<file path="src/rtl/program_loader_mem_pkg.sv">
// -----------------------------------------------------------------------------
// program_loader_mem_pkg
// Shared types and constants for the program loader and its unified memory.
//   - Memory geometry (word address width, word width, depth)
//   - Frame limits and length-byte field masks
//   - Loader state encoding
//   - Helper that qualifies a received length byte
// -----------------------------------------------------------------------------
package program_loader_mem_pkg;

    localparam int ADDR_WIDTH = 5;
    localparam int DATA_WIDTH = 16;
    localparam int DEPTH      = 32;
    localparam int MAX_WORDS  = 32;

    // Width of the words_loaded counter; one extra bit so MAX_WORDS fits.
    localparam int WCNT_WIDTH = ADDR_WIDTH + 1;

    // Length byte layout: [5:0] word count, [7:6] reserved and must be zero.
    localparam logic [7:0] LEN_COUNT_MASK = 8'h3F;
    localparam logic [7:0] LEN_RSVD_MASK  = 8'hC0;

    typedef enum logic [2:0] {
        ST_IDLE    = 3'd0,
        ST_RX_HI   = 3'd1,
        ST_RX_LO   = 3'd2,
        ST_RX_CSUM = 3'd3,
        ST_RUN     = 3'd4,
        ST_DONE    = 3'd5,
        ST_ERROR   = 3'd6
    } loader_state_e;

    // A length byte is usable when the reserved bits are clear and the count
    // is in 1..MAX_WORDS.
    function automatic logic len_is_valid(input logic [7:0] len_byte);
        logic [7:0] count;
        count = len_byte & LEN_COUNT_MASK;
        return ((len_byte & LEN_RSVD_MASK) == 8'h00) &&
               (count != 8'd0) &&
               (count <= 8'(MAX_WORDS));
    endfunction

endpackage

</file>
<file path="src/rtl/program_loader_mem_unified_mem_32x16.sv">
// -----------------------------------------------------------------------------
// unified_mem_32x16
// Word-addressed memory shared by instructions and data.
//   clk         : clock
//   srst        : synchronous active-high clear of every word
//   we_i        : write strobe
//   waddr_i     : write address
//   wdata_i     : write data
//   raddr_i     : read address
//   rdata_o     : mem[raddr_i], combinational (a write at edge k shows from
//                 edge k onward; no same-cycle bypass)
// The reset clear forces a flop-based implementation; a block RAM cannot be
// cleared in one cycle.
// -----------------------------------------------------------------------------
module unified_mem_32x16 #(
    parameter int ADDR_WIDTH = program_loader_mem_pkg::ADDR_WIDTH,
    parameter int DATA_WIDTH = program_loader_mem_pkg::DATA_WIDTH,
    parameter int DEPTH      = program_loader_mem_pkg::DEPTH
) (
    input  logic                  clk,
    input  logic                  srst,
    input  logic                  we_i,
    input  logic [ADDR_WIDTH-1:0] waddr_i,
    input  logic [DATA_WIDTH-1:0] wdata_i,
    input  logic [ADDR_WIDTH-1:0] raddr_i,
    output logic [DATA_WIDTH-1:0] rdata_o
);

    logic [DATA_WIDTH-1:0] mem_q [DEPTH];

    always_ff @(posedge clk) begin
        if (srst) begin
            for (int i = 0; i < DEPTH; i++) begin
                mem_q[i] <= '0;
            end
        end else if (we_i) begin
            mem_q[waddr_i] <= wdata_i;
        end
    end

    assign rdata_o = mem_q[raddr_i];

endmodule

</file>
<file path="src/rtl/program_loader_mem.sv">
// -----------------------------------------------------------------------------
// program_loader_mem
// Byte-stream program loader in front of a unified 32x16 memory.
// A frame is: length byte N, 2N data bytes (high byte first, written to
// words 0..N-1), then an XOR checksum of the data bytes. A good frame releases
// the core (core_reset=0, start_execution=1); afterwards the core owns the
// memory port until it halts and a new frame is sent.
//   clock, reset          : clock and synchronous active-high reset
//   rx_data/rx_valid/
//   rx_ready              : incoming byte stream (valid/ready)
//   cpu_mem_addr          : core word address (read and write)
//   cpu_mem_write_data    : core store data
//   cpu_mem_write         : core store strobe (honoured in RUN/DONE only)
//   cpu_mem_read_data     : mem[cpu_mem_addr], combinational
//   cpu_halted            : core halted flag, RUN -> DONE
//   core_reset            : reset drive to the core
//   start_execution       : run enable to the core
//   load_done             : program accepted (RUN or DONE)
//   load_error            : last frame rejected
//   words_loaded          : words written by the current/last frame
// -----------------------------------------------------------------------------
module program_loader_mem
    import program_loader_mem_pkg::*;
(
    input  logic                  clock,
    input  logic                  reset,
    input  logic [7:0]            rx_data,
    input  logic                  rx_valid,
    output logic                  rx_ready,
    input  logic [ADDR_WIDTH-1:0] cpu_mem_addr,
    input  logic [DATA_WIDTH-1:0] cpu_mem_write_data,
    input  logic                  cpu_mem_write,
    output logic [DATA_WIDTH-1:0] cpu_mem_read_data,
    input  logic                  cpu_halted,
    output logic                  core_reset,
    output logic                  start_execution,
    output logic                  load_done,
    output logic                  load_error,
    output logic [WCNT_WIDTH-1:0] words_loaded
);

    loader_state_e         state_q, state_d;
    logic [WCNT_WIDTH-1:0] words_q, words_d;
    logic [WCNT_WIDTH-1:0] count_q, count_d;   // N of the frame in progress
    logic [7:0]            hi_q, hi_d;
    logic [7:0]            csum_q, csum_d;
    logic                  error_q, error_d;

    logic                  byte_acc;
    logic                  ldr_we;
    logic                  core_owns;
    logic                  mem_we;
    logic [ADDR_WIDTH-1:0] mem_waddr;
    logic [DATA_WIDTH-1:0] mem_wdata;

    // Control outputs are pure state decodes so they change exactly one
    // cycle after the byte that moved the state.
    assign rx_ready        = (state_q != ST_RUN);
    assign core_owns       = (state_q == ST_RUN) || (state_q == ST_DONE);
    assign start_execution = core_owns;
    assign core_reset      = !core_owns;
    assign load_done       = core_owns;
    assign load_error      = error_q;
    assign words_loaded    = words_q;

    assign byte_acc = rx_valid && rx_ready;

    always_ff @(posedge clock) begin
        if (reset) begin
            state_q <= ST_IDLE;
            words_q <= '0;
            count_q <= '0;
            hi_q    <= '0;
            csum_q  <= '0;
            error_q <= 1'b0;
        end else begin
            state_q <= state_d;
            words_q <= words_d;
            count_q <= count_d;
            hi_q    <= hi_d;
            csum_q  <= csum_d;
            error_q <= error_d;
        end
    end

    always_comb begin
        state_d = state_q;
        words_d = words_q;
        count_d = count_q;
        hi_d    = hi_q;
        csum_d  = csum_q;
        error_d = error_q;
        ldr_we  = 1'b0;

        unique case (state_q)
            ST_IDLE, ST_DONE, ST_ERROR: begin
                if (byte_acc) begin
                    words_d = '0;
                    csum_d  = '0;
                    error_d = 1'b0;
                    count_d = rx_data[WCNT_WIDTH-1:0];
                    if (len_is_valid(rx_data)) begin
                        state_d = ST_RX_HI;
                    end else begin
                        // A malformed length byte rejects the whole frame.
                        state_d = ST_ERROR;
                        error_d = 1'b1;
                    end
                end
            end

            ST_RX_HI: begin
                if (byte_acc) begin
                    hi_d    = rx_data;
                    csum_d  = csum_q ^ rx_data;
                    state_d = ST_RX_LO;
                end
            end

            ST_RX_LO: begin
                if (byte_acc) begin
                    ldr_we = 1'b1;
                    csum_d = csum_q ^ rx_data;
                    if (words_q != WCNT_WIDTH'(MAX_WORDS)) begin
                        words_d = words_q + 1'b1;
                    end
                    if (WCNT_WIDTH'(words_q + 1'b1) == count_q) begin
                        state_d = ST_RX_CSUM;
                    end else begin
                        state_d = ST_RX_HI;
                    end
                end
            end

            ST_RX_CSUM: begin
                if (byte_acc) begin
                    if (rx_data == csum_q) begin
                        state_d = ST_RUN;
                    end else begin
                        // Words already written stay in memory.
                        state_d = ST_ERROR;
                        error_d = 1'b1;
                    end
                end
            end

            ST_RUN: begin
                if (cpu_halted) begin
                    state_d = ST_DONE;
                end
            end

            default: begin
                state_d = ST_IDLE;
            end
        endcase
    end

    // Write-port ownership: loader during RX_*, core during RUN/DONE. The two
    // never write in the same cycle because ownership is decided by state.
    assign mem_we    = ldr_we || (core_owns && cpu_mem_write);
    assign mem_waddr = core_owns ? cpu_mem_addr : words_q[ADDR_WIDTH-1:0];
    assign mem_wdata = core_owns ? cpu_mem_write_data : {hi_q, rx_data};

    unified_mem_32x16 #(
        .ADDR_WIDTH (ADDR_WIDTH),
        .DATA_WIDTH (DATA_WIDTH),
        .DEPTH      (DEPTH)
    ) u_mem (
        .clk     (clock),
        .srst    (reset),
        .we_i    (mem_we),
        .waddr_i (mem_waddr),
        .wdata_i (mem_wdata),
        .raddr_i (cpu_mem_addr),
        .rdata_o (cpu_mem_read_data)
    );

endmodule

</file>
<file path="config.mk">
export PLATFORM = ihp-sg13g2
export DESIGN_NAME = program_loader_mem
export DESIGN_NICKNAME = d
export VERILOG_FILES = /design/src/rtl/program_loader_mem_pkg.sv /design/src/rtl/program_loader_mem_unified_mem_32x16.sv /design/src/rtl/program_loader_mem.sv
export SDC_FILE = /design/constraint.sdc
export NUM_CORES = 1
export LEC_CHECK = 0
export ABC_CLOCK_PERIOD_IN_PS = 4800
export BUFFER_PORTS_ARGS = -buffer_cell sg13g2_buf_2
export CAP_MARGIN = 10
export CORE_UTILIZATION = 40
export CTS_BUF_LIST = sg13g2_buf_4 sg13g2_buf_8 sg13g2_buf_16
export CTS_CLUSTER_SIZE = 7
export DETAILED_ROUTE_END_ITERATION = 8
export SLEW_MARGIN = 20
export SYNTH_ARGS = -nofsm -noshare
export SYNTH_HDL_FRONTEND = slang
export SYNTH_SLANG_ARGS = --single-unit
</file>
<file path="constraint.sdc">
create_clock -name clock -period 4.8 [get_ports clock]
set_input_delay 0.48 -clock clock [delete_from_list [all_inputs] [get_ports clock]]
set_output_delay 0.48 -clock clock [all_outputs]
set_load 0.05 [all_outputs]
</file>
After elaboration in Yosys (flattened, before gate mapping)
Memory sizes are Yosys's and may differ from the RTL's. Index checks and enable logic that the tools add are counted.

Flip-flop bits (word level): 32. RAM bits: 512. Output and inout port bits: 27. Memories: 1.

Memories: u_mem.mem_q (depth 32, bits a word 16, read ports 1, clocked after memory_dff 0, write ports 32, RTL line program_loader_mem_unified_mem_32x16.sv:29) `logic [DATA_WIDTH-1:0] mem_q [DEPTH];`.

Add/sub/neg operators: 1. Magnitude comparators: 1. Equality and inequality tests: 18. Multiplexer cells: 33. Bitwise gates (word level): 1. Reduce and logical (&&, ||, !) cells: 22.

Operators by type and width (number): 16-bit two-way mux (2); 3-bit two-way mux (6); 6-bit two-way mux (3); 8-bit two-way mux (2); 8-bit case mux with 2 select lines (1); 16-bit OR reduction (1); 3-bit case mux with 5 select lines (1); 2-bit != test, second input constant (7); 1-bit two-way mux (12); 6-bit case mux with 2 select lines (1); 5-bit two-way mux (2); 3-bit equality test, second input constant (3); 8-bit equality test (1); 8-bit logical NOT (1); 4-bit AND reduction (2); 8-bit nonzero test (1); 8-bit XOR (1); 6-bit by 1-bit adder with 6-bit output, second input constant (1); 3-bit by 2-bit equality test with 1-bit output, second input constant (2); 6-bit equality test (1); 6-bit <= comparator, second input constant (1); 6-bit != test, second input constant (1); 2-bit nonzero test (3); 5-bit AND reduction (1); other kinds (13) (19).

Depth between registers and ports, before layout
Gate-level depths: netlist of the first run.

Word-level depth: 10. Gate-level depth with buffers: 13. Depth with buffers taken out: 7.

Cells and area by module
A second synthesis of the first run with hierarchy kept.

Cells, all modules: 3203. Area, all modules: 55117.2 um^2.

By module, submodules not included: unified_mem_32x16 (instances 1, cells each 2934, area an instance 51080.6 um^2); program_loader_mem (instances 1, cells each 269, area an instance 4036.7 um^2).

Worst setup path before layout of the first run
Ideal clock, no wire load.

Path type: input to output. Start: input port cpu_mem_addr[2]. End: output port cpu_mem_read_data[3]. Arrival time: 1812 ps. Required time: 4320 ps. Slack: 2508 ps. Stages on the path: 8. Cells stage by stage: buf_1 -> buf_2 -> buf_1 -> mux4_1 -> nand2_1 -> a21oi_1 -> a21oi_1 -> o21ai_1.

Word-level cells in the longest chain between the ends: 1.

Ends and longest elaborated chain: start, declared (RTL line program_loader_mem.sv:30) `input logic [ADDR_WIDTH-1:0] cpu_mem_addr,`; memory 32 x 16 bit; end, declared (RTL line program_loader_mem.sv:33) `output logic [DATA_WIDTH-1:0] cpu_mem_read_data,`.

Every way passes these cells.

Worst setup path in the final report of the first run
Start: input port cpu_mem_addr[0]. End: output port cpu_mem_read_data[1].

The elaborated chain is that of the path after synthesis.

==> impl_summary.log, run 1 <==
[metrics] placement-stage cell area: 0.0537 mm²
[metrics] internal power: 9.39 mW
[metrics] count of antenna-violating nets left after detailed routing: 0
[metrics] number of max-capacitance violations reported: 0
[metrics] Req. time, crit path: 4.32 ns
[metrics] TritonCTS Sinks: 544
[metrics] DR vias: 19,483
[metrics] sequential area share after synthesis: 50.7%
[metrics] Worst-path clk slew: 0.02 ns
[metrics] clock tree from TritonCTS: built
[metrics] Fin Clk Skew: 0.0116 ns
[metrics] number of cell rows: 95
[metrics] fillcell total: 7,413
[metrics] number of buffers added to fix hold violations after cts: 0
[metrics] Gate Count Post-Synth: 2,424
[metrics] initial antenna violation count: 0
[metrics] pins over their fanout limit: 1
[metrics] yosys synthesis warning count: 1
[metrics] RSZ-0062 raised after global routing: false
[metrics] Cell variety after synth: 36
[metrics] Clock Root Buffer: sg13g2_buf_16
[metrics] DR WL Metal3: 50.0 mm
[metrics] number of top-level pins: 61
[metrics] effective utilization at floorplan: 40.4%
[metrics] post-synthesis cell area: 0.0526 mm²
[metrics] Syn Area/Cell: 21.7 µm²
[metrics] startpoint class of the critical path: primary input
[metrics] CP delay by family, top: buffers and inverters
[metrics] critical path arrival: 2.75 ns
[metrics] die height: 397 µm
[metrics] period utilization: 67.2%
[metrics] class of the worst hold path: flop to flop
[metrics] Avg Vias per Cell: 6.21
[metrics] worst slew margin relative to its limit: 71.6%
[metrics] detailed-route wire length per cell: 31.9 µm
[metrics] number of buffers and inverters on the critical path: 8
[metrics] growth of design area from synthesis to finish: 10.5%
[metrics] Setup CP Type: primary input to output pin
[metrics] full die area: 0.158 mm²
[metrics] count of unresolved DRC violations after routing: 0
[metrics] P per Cell Area: 195 mW/mm²
[metrics] Final Slew Violations: 0
[metrics] count of endpoints failing hold in the final timing report: 0
[metrics] total CTS buffers: 95
[metrics] switching power: 1.91 mW
[metrics] final critical path time including I/O delays and setup: 3.23 ns
[metrics] Resized cells post-CTS: 0
[metrics] slew at the pin closest to its max-slew limit: 0.712 ns
[metrics] final design utilization: 44.7%
[metrics] Metal2 wire length: 48.5 mm
[metrics] FMAX: 310 MHz
[metrics] most common flop cell mapped by yosys: sg13g2_dfrbpq_1
[metrics] number of storage elements in the synthesis netlist: 544
[metrics] longest individual stage delay on the worst path: 0.30 ns
[metrics] die width: 397 µm
[metrics] first-pass GRT wire length: 151 mm
[metrics] number of antenna repair diodes: 0
[metrics] Final Setup Violations: 0
[metrics] final standard cell area without fillers: 0.0581 mm²
[metrics] aggregate routed wire length: 100 mm
[metrics] overall global routing resource usage: 8.15%
[metrics] logic gate share of total power: 6.3%
[metrics] Max H-tree Level: 4
[metrics] sw frac: 16.9%
[metrics] power share of the clock group: 38.7%
[metrics] length of the first detailed-routing pass in iterations: 5
[metrics] TNS Setup: 0 ns
[metrics] detailed placer's ending HPWL: 75.9 mm
[metrics] peak fanout along the critical path: 8
[metrics] ratio of cells with drive above 1 in the final layout: 6.15%
[metrics] Overflow after GRT: 0
[metrics] violations in the final reports: fanout limit
[metrics] postcts setup bufs: 0
[metrics] net count reported at finish: 3,171
[metrics] Worst path most repeated cell: sg13g2_buf_1
[metrics] number of well-tap cells placed: 0
[metrics] clock insertion delay at the later pin of the skew report: 0.33 ns
[metrics] total core area: 0.130 mm²
[metrics] vias in the first global route: 20,360
[metrics] outcome: complete, but fails checks
[metrics] final weighted congestion in routability-driven placement: 0.501
[metrics] cell-by-cell listing of the critical path: buf_2 > buf_1 > buf_1 > buf_1 > buf_1 > buf_1 > buf_1 > mux4_1 > mux4_1 > mux2_1 > buf_2
[metrics] largest net degree at the start of global routing: 17
[metrics] leakage power figure: 4840 nW
[metrics] type of destination of the critical path: output pin
[metrics] Max VDD drop: 2.38 mV
[metrics] Buffers on Ports: 60
[metrics] total length of routed Metal4 wires: 1.63 mm
[metrics] sequential share of power: 55.0%
[metrics] Max stage delay cell, worst path: sg13g2_buf_1
[metrics] number of design-rule violations left by the first detailed-router iteration: 818
[metrics] final-layout worst hold slack: 0.284 ns
[metrics] clock buffer depth: 3
## cell usage after synthesis (11+ instances only)
cell             instances  share of area (%)
sg13g2_dfrbpq_1        544                 51
sg13g2_o21ai_1         412                7.1
sg13g2_nand3_1         393                6.8
sg13g2_mux2_1          158                5.5
sg13g2_mux4_1          152                 11
sg13g2_buf_1           147                2.0
sg13g2_nor2b_1         139                2.4
sg13g2_buf_16           73                6.3
sg13g2_nand2_1          62               0.86
sg13g2_buf_2            60                1.0
sg13g2_a21oi_1          58                1.0
sg13g2_nor2_1           31               0.43
sg13g2_buf_8            27                1.2
sg13g2_nand2_2          24               0.50
sg13g2_and2_1           22               0.38
sg13g2_a21o_1           17               0.41
sg13g2_buf_4            16               0.44
sg13g2_xnor2_1          15               0.41
sg13g2_inv_1            13               0.13
sg13g2_a22oi_1          11               0.23
## kinds of logic after synthesis
kind of cell	Yosys count	synth area share, %
flip-flops	544	50.7
AND/OR/NAND/NOR	715	12.3
other	1	0.0138
multiplexers	310	16.5
buffers and inverters	337	11.2
XOR/XNOR	18	0.497
AO/OA/AOI/OAI	499	8.78
## path summary, 6_finish.rpt
kind,slack (ns),end,startpoint,cells after the start
worst max-delay path,1.57,cpu_mem_read_data[1],cpu_mem_addr[0],11
worst min-delay path,0.28,u_mem.mem_q[25][2],u_mem.mem_q[25][2],2
worst max register to register,2.08,u_mem.mem_q[24][10],state_q[2],11
worst min register to register,0.28,u_mem.mem_q[25][2],u_mem.mem_q[25][2],2
## placed cells by master (no fill, tap or decap)
master	count
sg13g2_and2_1	22
sg13g2_nand2_2	24
sg13g2_a21o_1	17
sg13g2_tiehi	544
sg13g2_nand2b_1	7
sg13g2_nor2_2	3
sg13g2_inv_2	1
sg13g2_nor3_1	3
sg13g2_a22oi_1	11
sg13g2_nor2b_1	139
sg13g2_or3_1	5
sg13g2_and3_1	6
sg13g2_nand3_1	393
sg13g2_buf_16	97
sg13g2_inv_1	13
sg13g2_mux4_1	152
sg13g2_nor4_1	1
sg13g2_buf_1	334
sg13g2_nor4_2	4
sg13g2_a221oi_1	1
sg13g2_dfrbpq_1	544
sg13g2_nor2_1	31
sg13g2_nand4_1	5
sg13g2_mux2_1	158
sg13g2_xor2_1	3
sg13g2_or2_1	6
sg13g2_or4_1	2
sg13g2_buf_2	62
sg13g2_nand2_1	62
sg13g2_xnor2_1	15
sg13g2_nand3b_1	1
sg13g2_a21oi_1	58
sg13g2_o21ai_1	412
sg13g2_nand2b_2	1
sg13g2_inv_8	1
## power by group through the flow
stage | combinational [mW] | sequential, mW | clock, mW
floorplan | 0.570 | 6.26 | 0
global placement | 0.701 | 6.26 | 0
detailed placement | 0.702 | 6.26 | 0
CTS | 0.704 | 6.21 | 4.40
global route | 0.774 | 6.21 | 4.57
finish | 0.710 | 6.21 | 4.38
## cell type report
type / instances / area (µm²) / share of cell area, %
Clock buffer: 97 / 4400 / 7.57
Clock inverter: 1 / 7.26 / 0.0125
Inverter: 14 / 88.9 / 0.153
Multi-Input combinational cell: 1542 / 20000 / 34.5
Sequential cell: 544 / 26600 / 45.9
Tie cell: 544 / 3950 / 6.80
Timing Repair Buffer: 396 / 2990 / 5.14
## stage by stage
step,worst slack (ns),total power [mW],std cells
after global placement,1.60,6.96,3040
after global routing,1.43,11.6,3138
after CTS,1.57,11.3,3138
after detailed placement,1.57,6.96,3040
final,1.57,11.3,3138
after floorplan,2.51,6.83,2967
## per-layer routing
metal / track usage, % / share of wire [%] / vias up
Metal1: - / - / 10160
Metal2: 17.9 / 48 / 9064
Metal3: 14.9 / 50 / 259
Metal4: 0 / 1.6 / 0
Metal5: 0 / 0 / -
## registers in the layout, indices dropped and copies added (netlist names)
name / flops
words_loaded: 6
u_mem.mem_q: 512
csum_q: 8
state_q: 3
count_q: 6
load_error: 1
hi_q: 8
## tightest hold or removal path: cells and delay by family, from the launching register on
family	cells	cell delay, ns
DFF	1	0.17
and+or+nand+nor	1	0.04
AOI/OAI and AO/OA	1	0.04
Power figures use the tool's default switching activity.
==> inputs of run 2 (changes only) <==
ABC_AREA = 1   (was default)
ABC_CLOCK_PERIOD_IN_PS = 2900   (was 4800)
clock period = 2.9 ns   (was 4.8 ns; I/O delays follow)
==> impl_summary.log, run 2 <==
[metrics] outcome: complete, but fails checks (unchanged)
[metrics] violations in the final reports: fanout limit (unchanged)
[metrics] FF-to-FF Start: state_q[2] (unchanged)
[metrics] number of storage elements in the synthesis netlist: 544 (unchanged)
[metrics] longest individual stage delay on the worst path: 0.25 ns (was 0.30 ns)
[metrics] aggregate routed wire length: 135 mm (was 100 mm)
[metrics] most used cells in the layout excluding fill and tap cells: sg13g2_nand3_1, sg13g2_nand2_2, sg13g2_nand2_1 (was sg13g2_dfrbpq_1, sg13g2_tiehi, sg13g2_o21ai_1)
[metrics] final weighted congestion in routability-driven placement: 0.503 (was 0.501)
[metrics] Buffers on Ports: 60 (unchanged)
[metrics] Setup CP Type: primary input to output pin (unchanged)
[metrics] slew at the pin closest to its max-slew limit: 1.23 ns (was 0.712 ns)
[metrics] CP startpoint: cpu_mem_addr[0] (unchanged)
[metrics] register containing the most flip-flops in the final layout: u_mem.mem_q (unchanged)
[metrics] effective utilization at floorplan: 40.4% (about the same)
[metrics] type of destination of the critical path: output pin (unchanged)
[metrics] Final Slew Violations: 0 (unchanged)
[metrics] die height: 420 µm (was 397 µm)
[metrics] total core area: 0.147 mm² (was 0.130 mm²)
[metrics] Overflow after GRT: 0 (unchanged)
[metrics] Syn Area/Cell: 15.6 µm² (was 21.7 µm²)
[metrics] length of the first detailed-routing pass in iterations: 5 (unchanged)
[metrics] critical path arrival: 2.18 ns (was 2.75 ns)
[metrics] peak fanout along the critical path: 8 (unchanged)
[metrics] largest net degree at the start of global routing: 17 (unchanged)
[metrics] number of design-rule violations left by the first detailed-router iteration: 1,786 (was 818)
[metrics] minimum setup slack after placement: 0.435 ns (was 1.57 ns)
[metrics] Final Setup Violations: 0 (unchanged)
[metrics] detailed placer's ending HPWL: 105 mm (was 75.9 mm)
[metrics] Gate Count Post-Synth: 3,820 (was 2,424)
[metrics] net count reported at finish: 4,670 (was 3,171)
[metrics] number of top-level pins: 61 (unchanged)
[metrics] number of buffers added to fix hold violations after cts: 0 (unchanged)
[metrics] most common flop cell mapped by yosys: sg13g2_dfrbpq_1 (unchanged)
[metrics] startpoint class of the critical path: primary input (unchanged)
[metrics] ratio of cells with drive above 1 in the final layout: 20.3% (was 6.15%)
[metrics] sequential area share after synthesis: 44.8% (was 50.7%)
[metrics] share of the synthesized area in the top cell type: 44.8% (was 50.7%)
[metrics] Fin Clk Skew: 0.00814 ns (was 0.0116 ns)
[metrics] total CTS buffers: 95 (unchanged)
[metrics] Clock Root Buffer: sg13g2_buf_16 (unchanged)
[metrics] count of antenna-violating nets left after detailed routing: 0 (unchanged)
[metrics] Worst-path clk slew: 0.02 ns (about the same)
[metrics] class of the worst hold path: primary input to flop (was flop to flop)
[metrics] number of well-tap cells placed: 0 (unchanged)
[metrics] final critical path time including I/O delays and setup: 2.47 ns
[metrics] TNS Setup: 0 ns (unchanged)
[metrics] leading cell type in the layout, fill and taps excluded: sg13g2_nand3_1
[metrics] worst slew margin relative to its limit: 50.8% (was 71.6%)
[metrics] FMAX: 405 MHz
[metrics] worst-case register-to-register setup slack: 0.54 ns (was 2.08 ns)
[metrics] post-synthesis cell area: 0.0594 mm² (was 0.0526 mm²)
[metrics] clock tree from TritonCTS: built (unchanged)
[metrics] Avg Vias per Cell: 5.77 (was 6.21)
[metrics] leakage power figure: 5420 nW (was 4840 nW)
[metrics] TritonCTS Sinks: 544 (unchanged)
[metrics] fillcell total: 8,930 (was 7,413)
[metrics] Max VDD drop: 26.5 mV (was 2.38 mV)
[metrics] flip-flop count of the largest register after layout: 512 (unchanged)
[metrics] synth top area cells: sg13g2_dfrbpq_1, sg13g2_nand2_2, sg13g2_nand3_1, sg13g2_nand2_1, sg13g2_buf_16 (was sg13g2_dfrbpq_1, sg13g2_mux4_1, sg13g2_o21ai_1, sg13g2_nand3_1, sg13g2_buf_16)
[metrics] RSZ-0062 raised after global routing: false (unchanged)
[metrics] DR vias: 26,741 (was 19,483)
[metrics] Resized cells post-CTS: 0 (unchanged)
[metrics] Req. time, crit path: 2.61 ns (was 4.32 ns)
[metrics] postcts setup bufs: 0 (unchanged)
[metrics] yosys synthesis warning count: 1 (unchanged)
[metrics] number of max-capacitance violations reported: 0 (unchanged)
[metrics] hold path startpoint: rx_valid (was u_mem.mem_q[25][2])
[metrics] Cell variety after synth: 28 (was 36)
[metrics] clock insertion delay at the later pin of the skew report: 0.34 ns (was 0.33 ns)
[metrics] clock buffer depth: 3 (unchanged)
[metrics] full die area: 0.177 mm² (was 0.158 mm²)
[metrics] vias in the first global route: 27,151 (was 20,360)
[metrics] die width: 420 µm (was 397 µm)
[metrics] final-layout worst hold slack: 0.201 ns (was 0.284 ns)
[metrics] pins over their fanout limit: 1 (unchanged)
[metrics] count of unresolved DRC violations after routing: 0 (unchanged)
[metrics] first-pass GRT wire length: 202 mm (was 151 mm)
[metrics] initial antenna violation count: 1 (was 0)
[metrics] Max stage delay cell, worst path: sg13g2_buf_1 (unchanged)
[metrics] cell-by-cell listing of the critical path: buf_2 > buf_1 > buf_2 > buf_1 > buf_1 > a21oi_1 > o21ai_1 > nand3_1 > nand3_1 > nand2_1 > nand2_1 > nand2_1 > buf_2 (was buf_2 > buf_1 > buf_1 > buf_1 > buf_1 > buf_1 > buf_1 > mux4_1 > mux4_1 > mux2_1 > buf_2)
[metrics] period utilization: 85.2%
[metrics] most repeated cell in the gate-level netlist after synthesis: sg13g2_nand3_1 (was sg13g2_dfrbpq_1)
[metrics] Max H-tree Level: 4 (unchanged)
[metrics] number of antenna repair diodes: 0 (unchanged)
[metrics] Commonest cells post-synth: sg13g2_nand3_1, sg13g2_nand2_2, sg13g2_nand2_1, sg13g2_dfrbpq_1, sg13g2_o21ai_1 (was sg13g2_dfrbpq_1, sg13g2_o21ai_1, sg13g2_nand3_1, sg13g2_mux2_1, sg13g2_mux4_1)
[metrics] count of endpoints failing hold in the final timing report: 0 (unchanged)
[metrics] leading registers by flop count: u_mem.mem_q: 512 flops, csum_q: 8 flops, hi_q: 8 flops (unchanged)
[metrics] P per Cell Area: 296 mW/mm² (was 195 mW/mm²)
[metrics] Synth area leader: sg13g2_dfrbpq_1 (unchanged)
[metrics] growth of design area from synthesis to finish: 11.2% (was 10.5%)
[metrics] number of cell rows: 101 (was 95)
[metrics] detailed-route wire length per cell: 29.2 µm (was 31.9 µm)
[metrics] final setup slack of the worst path: 0.429 ns (was 1.57 ns)
[metrics] overall global routing resource usage: 9.88% (was 8.15%)
==> run 2: cell count changes after synthesis, moves of 22 or more <==
cell,before,now
sg13g2_nand2_1,62,563
sg13g2_buf_1,147,185
sg13g2_nand2_2,24,676
sg13g2_nand2b_1,7,125
sg13g2_o21ai_1,412,226
sg13g2_nor2b_1,139,2
sg13g2_inv_1,13,206
sg13g2_mux2_1,158,7
sg13g2_mux4_1,152,0
sg13g2_and2_1,22,0
sg13g2_nand3_1,393,769
sg13g2_a21oi_1,58,221
sg13g2_inv_16,0,32
==> run 2: power by group <==
part	internal [mW]	switching, mW
clock	4.85	2.45
sequential	10.3	0.0630
combinational	0.423	1.39
total	15.6	3.90
==> run 2: area by class of cell <==
| class | count | area [µm²] | area share (%) |
|---|---|---|---|
| clock inverter | 1 | 7.26 | 0.0110 |
| tie | 544 | 3950 | 5.98 |
| sequential | 544 | 26600 | 40.3 |
| clock buffer | 97 | 4400 | 6.66 |
| multi-input combinational | 2665 | 24500 | 37.1 |
| inverter | 245 | 2300 | 3.48 |
| timing repair buffer | 541 | 4270 | 6.46 |
==> run 2: logic make-up (layout without fill, tap and decap cells) <==
kind of cell / count (synthesis) / count (layout) / synth area share (%)
compound gates: 450 / 450 / 6.89
xor+xnor: 11 / 11 / 0.269
buf+inv: 610 / 884 / 13.9
flops: 544 / 544 / 44.8
mux: 7 / 7 / 0.214
other cells: 1 / 544 / 0.0122
simple gates: 2197 / 2197 / 33.9
==> run 2: metrics by stage <==
step / instances / power, mW / utilization [%] / instance area, µm²
6_report: 4637 / 19.5 / 44.9 / 66100
4_1_cts: 4637 / 19.5 / 44.9 / 66100
3_3_place_gp: 4539 / 12.3 / 41.9 / 61700
3_5_place_dp: 4539 / 12.3 / 41.9 / 61700
2_1_floorplan: 4363 / 11.7 / - / 63400
5_1_grt: 4637 / 20.0 / 44.9 / 66100
==> run 2: routing by layer <==
metal	up-vias	global-route usage (%)	wire length (µm)
Metal5	-	0	1
Metal4	2	0.181	4720
Metal3	606	16.8	63800
Metal2	12276	23.0	66900
Metal1	13857	-	-
==> run 2: critical path: cells and delay by family <==
family / cells / cell delay, ns
AO/OA/AOI/OAI: 2 / 0.15
buffers and inverters: 6 / 1.16
AND/OR/NAND/NOR: 5 / 0.57
==> run 2: path summary, 6_finish.rpt <==
check | depth (start not counted) | to
hold / removal | 3 | state_q[2]
setup / recovery | 13 | cpu_mem_read_data[8]
setup reg to reg | 13 | u_mem.mem_q[8][8]
hold reg to reg | 2 | u_mem.mem_q[1][0]
==> inputs of run 3 (changes only) <==
SYNTH_HIERARCHICAL = 1   (was default)
==> impl_summary.log, run 3 <==
[metrics] count of endpoints failing hold in the final timing report: 0 (unchanged)
[metrics] Overflow after GRT: 0 (unchanged)
[metrics] most used cells in the layout excluding fill and tap cells: sg13g2_nand2_1, sg13g2_o21ai_1, sg13g2_dfrbpq_1, sg13g2_tiehi, sg13g2_buf_1 (was sg13g2_nand3_1, sg13g2_nand2_2, sg13g2_nand2_1)
[metrics] effective utilization at floorplan: 40.4% (about the same)
[metrics] register containing the most flip-flops in the final layout: u_mem/mem_q (was u_mem.mem_q)
[metrics] most repeated cell in the gate-level netlist after synthesis: sg13g2_nand2_1 (was sg13g2_nand3_1)
[metrics] final-layout worst hold slack: 0.172 ns (was 0.201 ns)
[metrics] startpoint class of the critical path: flop (was primary input)
[metrics] length of the first detailed-routing pass in iterations: 5 (unchanged)
[metrics] Final Slew Violations: 0 (unchanged)
[metrics] die width: 405 µm (was 420 µm)
[metrics] Req. time, crit path: 3.11 ns (was 2.61 ns)
[metrics] Syn Area/Cell: 16.0 µm² (was 15.6 µm²)
[metrics] clock buffer depth: 3 (unchanged)
[metrics] final critical path time including I/O delays and setup: 2.50 ns (was 2.47 ns)
[metrics] fraction of the mapped netlist area in compound gates: 11.1% (was 6.89%)
[metrics] final weighted congestion in routability-driven placement: 0.445 (was 0.503)
[metrics] leading registers by flop count: u_mem/mem_q: 512 flops, csum_q: 8 flops, hi_q: 8 flops (was u_mem.mem_q: 512 flops, csum_q: 8 flops, hi_q: 8 flops)
[metrics] first-pass GRT wire length: 178 mm (was 202 mm)
[metrics] Gate Count Post-Synth: 3,433 (was 3,820)
[metrics] Cell variety after synth: 30 (was 28)
[metrics] clock insertion delay at the later pin of the skew report: 0.34 ns (about the same)
[metrics] slew at the pin closest to its max-slew limit: 0.859 ns (was 1.23 ns)
[metrics] count of antenna-violating nets left after detailed routing: 0 (unchanged)
[metrics] growth of design area from synthesis to finish: 9.71% (was 11.2%)
[metrics] leakage power figure: 4970 nW (was 5420 nW)
[metrics] Resized cells post-CTS: 0 (unchanged)
[metrics] number of storage elements in the synthesis netlist: 544 (unchanged)
[metrics] violations in the final reports: fanout limit (unchanged)
[metrics] CP startpoint: state_q[1] (was cpu_mem_addr[0])
[metrics] Clock Root Buffer: sg13g2_buf_16 (unchanged)
[metrics] sequential area share after synthesis: 48.6% (was 44.8%)
[metrics] largest net degree at the start of global routing: 17 (unchanged)
[metrics] Max H-tree Level: 4 (unchanged)
[metrics] Max VDD drop: 16.2 mV (was 26.5 mV)
[metrics] class of the worst hold path: primary input to flop (unchanged)
[metrics] leading cell type in the layout, fill and taps excluded: sg13g2_nand2_1 (was sg13g2_nand3_1)
[metrics] most common flop cell mapped by yosys: sg13g2_dfrbpq_1 (unchanged)
[metrics] DR vias: 24,349 (was 26,741)
[metrics] Commonest cells post-synth: sg13g2_nand2_1, sg13g2_o21ai_1, sg13g2_dfrbpq_1, sg13g2_nand3_1, sg13g2_nand2b_1 (was sg13g2_nand3_1, sg13g2_nand2_2, sg13g2_nand2_1, sg13g2_dfrbpq_1, sg13g2_o21ai_1)
[metrics] FF-to-FF Start: state_q[1] (was state_q[2])
[metrics] Worst-path clk slew: 0.02 ns (about the same)
[metrics] number of antenna repair diodes: 0 (unchanged)
[metrics] detailed placer's ending HPWL: 90.3 mm (was 105 mm)
[metrics] main combinational cell family by area after synthesis: simple AND/OR/NAND/NOR gates (unchanged)
[metrics] number of buffers added to fix hold violations after cts: 0 (unchanged)
[metrics] net count reported at finish: 4,264 (was 4,670)
[metrics] TritonCTS Sinks: 544 (unchanged)
[metrics] number of well-tap cells placed: 0 (unchanged)
[metrics] synth top area cells: sg13g2_dfrbpq_1, sg13g2_nand2_1, sg13g2_o21ai_1, sg13g2_nand3_1, sg13g2_buf_8 (was sg13g2_dfrbpq_1, sg13g2_nand2_2, sg13g2_nand3_1, sg13g2_nand2_1, sg13g2_buf_16)
[metrics] overall global routing resource usage: 9.31% (was 9.88%)
[metrics] type of destination of the critical path: flop (was output pin)
[metrics] pins over their fanout limit: 1 (unchanged)
[metrics] number of top-level pins: 61 (unchanged)
[metrics] vias in the first global route: 24,498 (was 27,151)
[metrics] register cell area after layout: 0.0266 mm² (unchanged)
[metrics] xor and xnor fraction of the mapped netlist area: 0.291% (was 0.269%)
[metrics] total CTS buffers: 95 (unchanged)
[metrics] post-synthesis cell area: 0.0548 mm² (was 0.0594 mm²)
[metrics] period utilization: 86.2% (was 85.2%)
[metrics] final setup slack of the worst path: 0.399 ns (was 0.429 ns)
[metrics] yosys synthesis warning count: 4 (was 1)
[metrics] RSZ-0062 raised after global routing: false (unchanged)
[metrics] initial antenna violation count: 0 (was 1)
[metrics] flip-flop count of the largest register after layout: 512 (unchanged)
[metrics] minimum setup slack after placement: 0.442 ns (was 0.435 ns)
[metrics] TNS Setup: 0 ns (unchanged)
[metrics] Final Setup Violations: 0 (unchanged)
[metrics] share of the synthesized area in the top cell type: 48.6% (was 44.8%)
[metrics] fillcell total: 8,290 (was 8,930)
[metrics] detailed-route wire length per cell: 28.1 µm (was 29.2 µm)
[metrics] Avg Vias per Cell: 5.75 (was 5.77)
[metrics] number of cell rows: 97 (was 101)
[metrics] outcome: complete, but fails checks (unchanged)
[metrics] P per Cell Area: 325 mW/mm² (was 296 mW/mm²)
[metrics] critical path arrival: 2.71 ns (was 2.18 ns)
[metrics] total core area: 0.136 mm² (was 0.147 mm²)
[metrics] number of max-capacitance violations reported: 0 (unchanged)
[metrics] postcts setup bufs: 0 (unchanged)
[metrics] FMAX: 400 MHz (was 405 MHz)
[metrics] worst slew margin relative to its limit: 65.7% (was 50.8%)
[metrics] footprint of the multi-input gates: 0.0205 mm² (was 0.0245 mm²)
[metrics] clock tree from TritonCTS: built (unchanged)
[metrics] aggregate routed wire length: 119 mm (was 135 mm)
[metrics] ratio of cells with drive above 1 in the final layout: 7.30% (was 20.3%)
[metrics] peak fanout along the critical path: 8 (unchanged)
[metrics] count of unresolved DRC violations after routing: 0 (unchanged)
[metrics] Setup CP Type: flop to flop (was primary input to output pin)
[metrics] hold path startpoint: reset (was rx_valid)
[metrics] full die area: 0.164 mm² (was 0.177 mm²)
[metrics] number of design-rule violations left by the first detailed-router iteration: 1,504 (was 1,786)
[metrics] Buffers on Ports: 60 (unchanged)
[metrics] final standard cell area without fillers: 0.0601 mm² (was 0.0661 mm²)
[metrics] Synth area leader: sg13g2_dfrbpq_1 (unchanged)
[metrics] area fraction in and, or, nand and nor cells after synthesis: 25.8% (was 33.9%)
[metrics] die height: 405 µm (was 420 µm)
[metrics] mux cell area share after synthesis: 0.199% (was 0.214%)
[metrics] Fin Clk Skew: 0.0133 ns (was 0.00814 ns)
[metrics] placement-stage cell area: 0.0557 mm² (was 0.0617 mm²)
## run 3: cell types whose count changed after synthesis, moves of 126 or more
| cell | previous run | this run |
|---|---|---|
| sg13g2_nand2_2 | 676 | 72 |
| sg13g2_nand3_1 | 769 | 313 |
| sg13g2_nand2_1 | 563 | 1006 |
| sg13g2_o21ai_1 | 226 | 549 |
| sg13g2_a21oi_1 | 221 | 90 |
| sg13g2_buf_1 | 185 | 59 |
## run 3: final timing paths
path                        end  slack [ns]  cells past startpoint
max          u_mem/mem_q[20][6]        0.40                     13
min             words_loaded[5]        0.17                      2
max reg2reg  u_mem/mem_q[20][6]        0.40                     13
min reg2reg  u_mem/mem_q[14][0]        0.29                      2
## run 3: logic make-up (layout without fill, tap and decap cells)
logic type      after synthesis  after routing
buf+inv                     477            733
mux                           6              6
flops                       544            544
compound gates              660            660
simple gates               1733           1733
other cells                   2            544
xor+xnor                     11             11
## run 3: cell type report
type	instances	share of cell area, %
inverters	154	1.47
repair buffers	481	6.24
flip-flops and latches	544	44.3
clock inverters	1	0.0121
tie cells	544	6.57
multi-input cells	2410	34.1
clock buffers	97	7.32
## run 3: layer usage
layer / share of wire (%) / wire length [µm] / GRT usage (%)
Metal2: 51 / 60900 / 22.9
Metal5: 0.083 / 99 / 0
Metal3: 45 / 53100 / 15.0
Metal4: 4.1 / 4820 / 0.0535
## run 3: report_power, final
| group | switching (mW) | internal [mW] |
|---|---|---|
| Combinational | 1.38 | 0.451 |
| Clock | 2.43 | 4.85 |
| Sequential | 0.0576 | 10.4 |
| Total | 3.87 | 15.7 |
## run 3: stage by stage
step	instances	util [%]	power [mW]
floorplan	3975	-	11.8
global placement	4133	41.1	12.3
detailed placement	4133	41.1	12.3
CTS	4231	44.4	19.6
global route	4231	44.4	20.1
finish	4231	44.4	19.5
## run 3: worst max-delay path, stage by stage, from the launching register on
cell	delay [ns]
sg13g2_dfrbpq_1	0.24
sg13g2_inv_4	0.06
sg13g2_nor2_2	0.07
sg13g2_nand2_2	0.13
sg13g2_inv_1	0.10
sg13g2_nand2_1	0.10
sg13g2_o21ai_1	0.10
sg13g2_inv_2	0.11
sg13g2_nor4_2	0.54
sg13g2_buf_1	0.26
sg13g2_a21oi_1	0.31
sg13g2_buf_1	0.24
sg13g2_nand2_1	0.06
sg13g2_o21ai_1	0.05
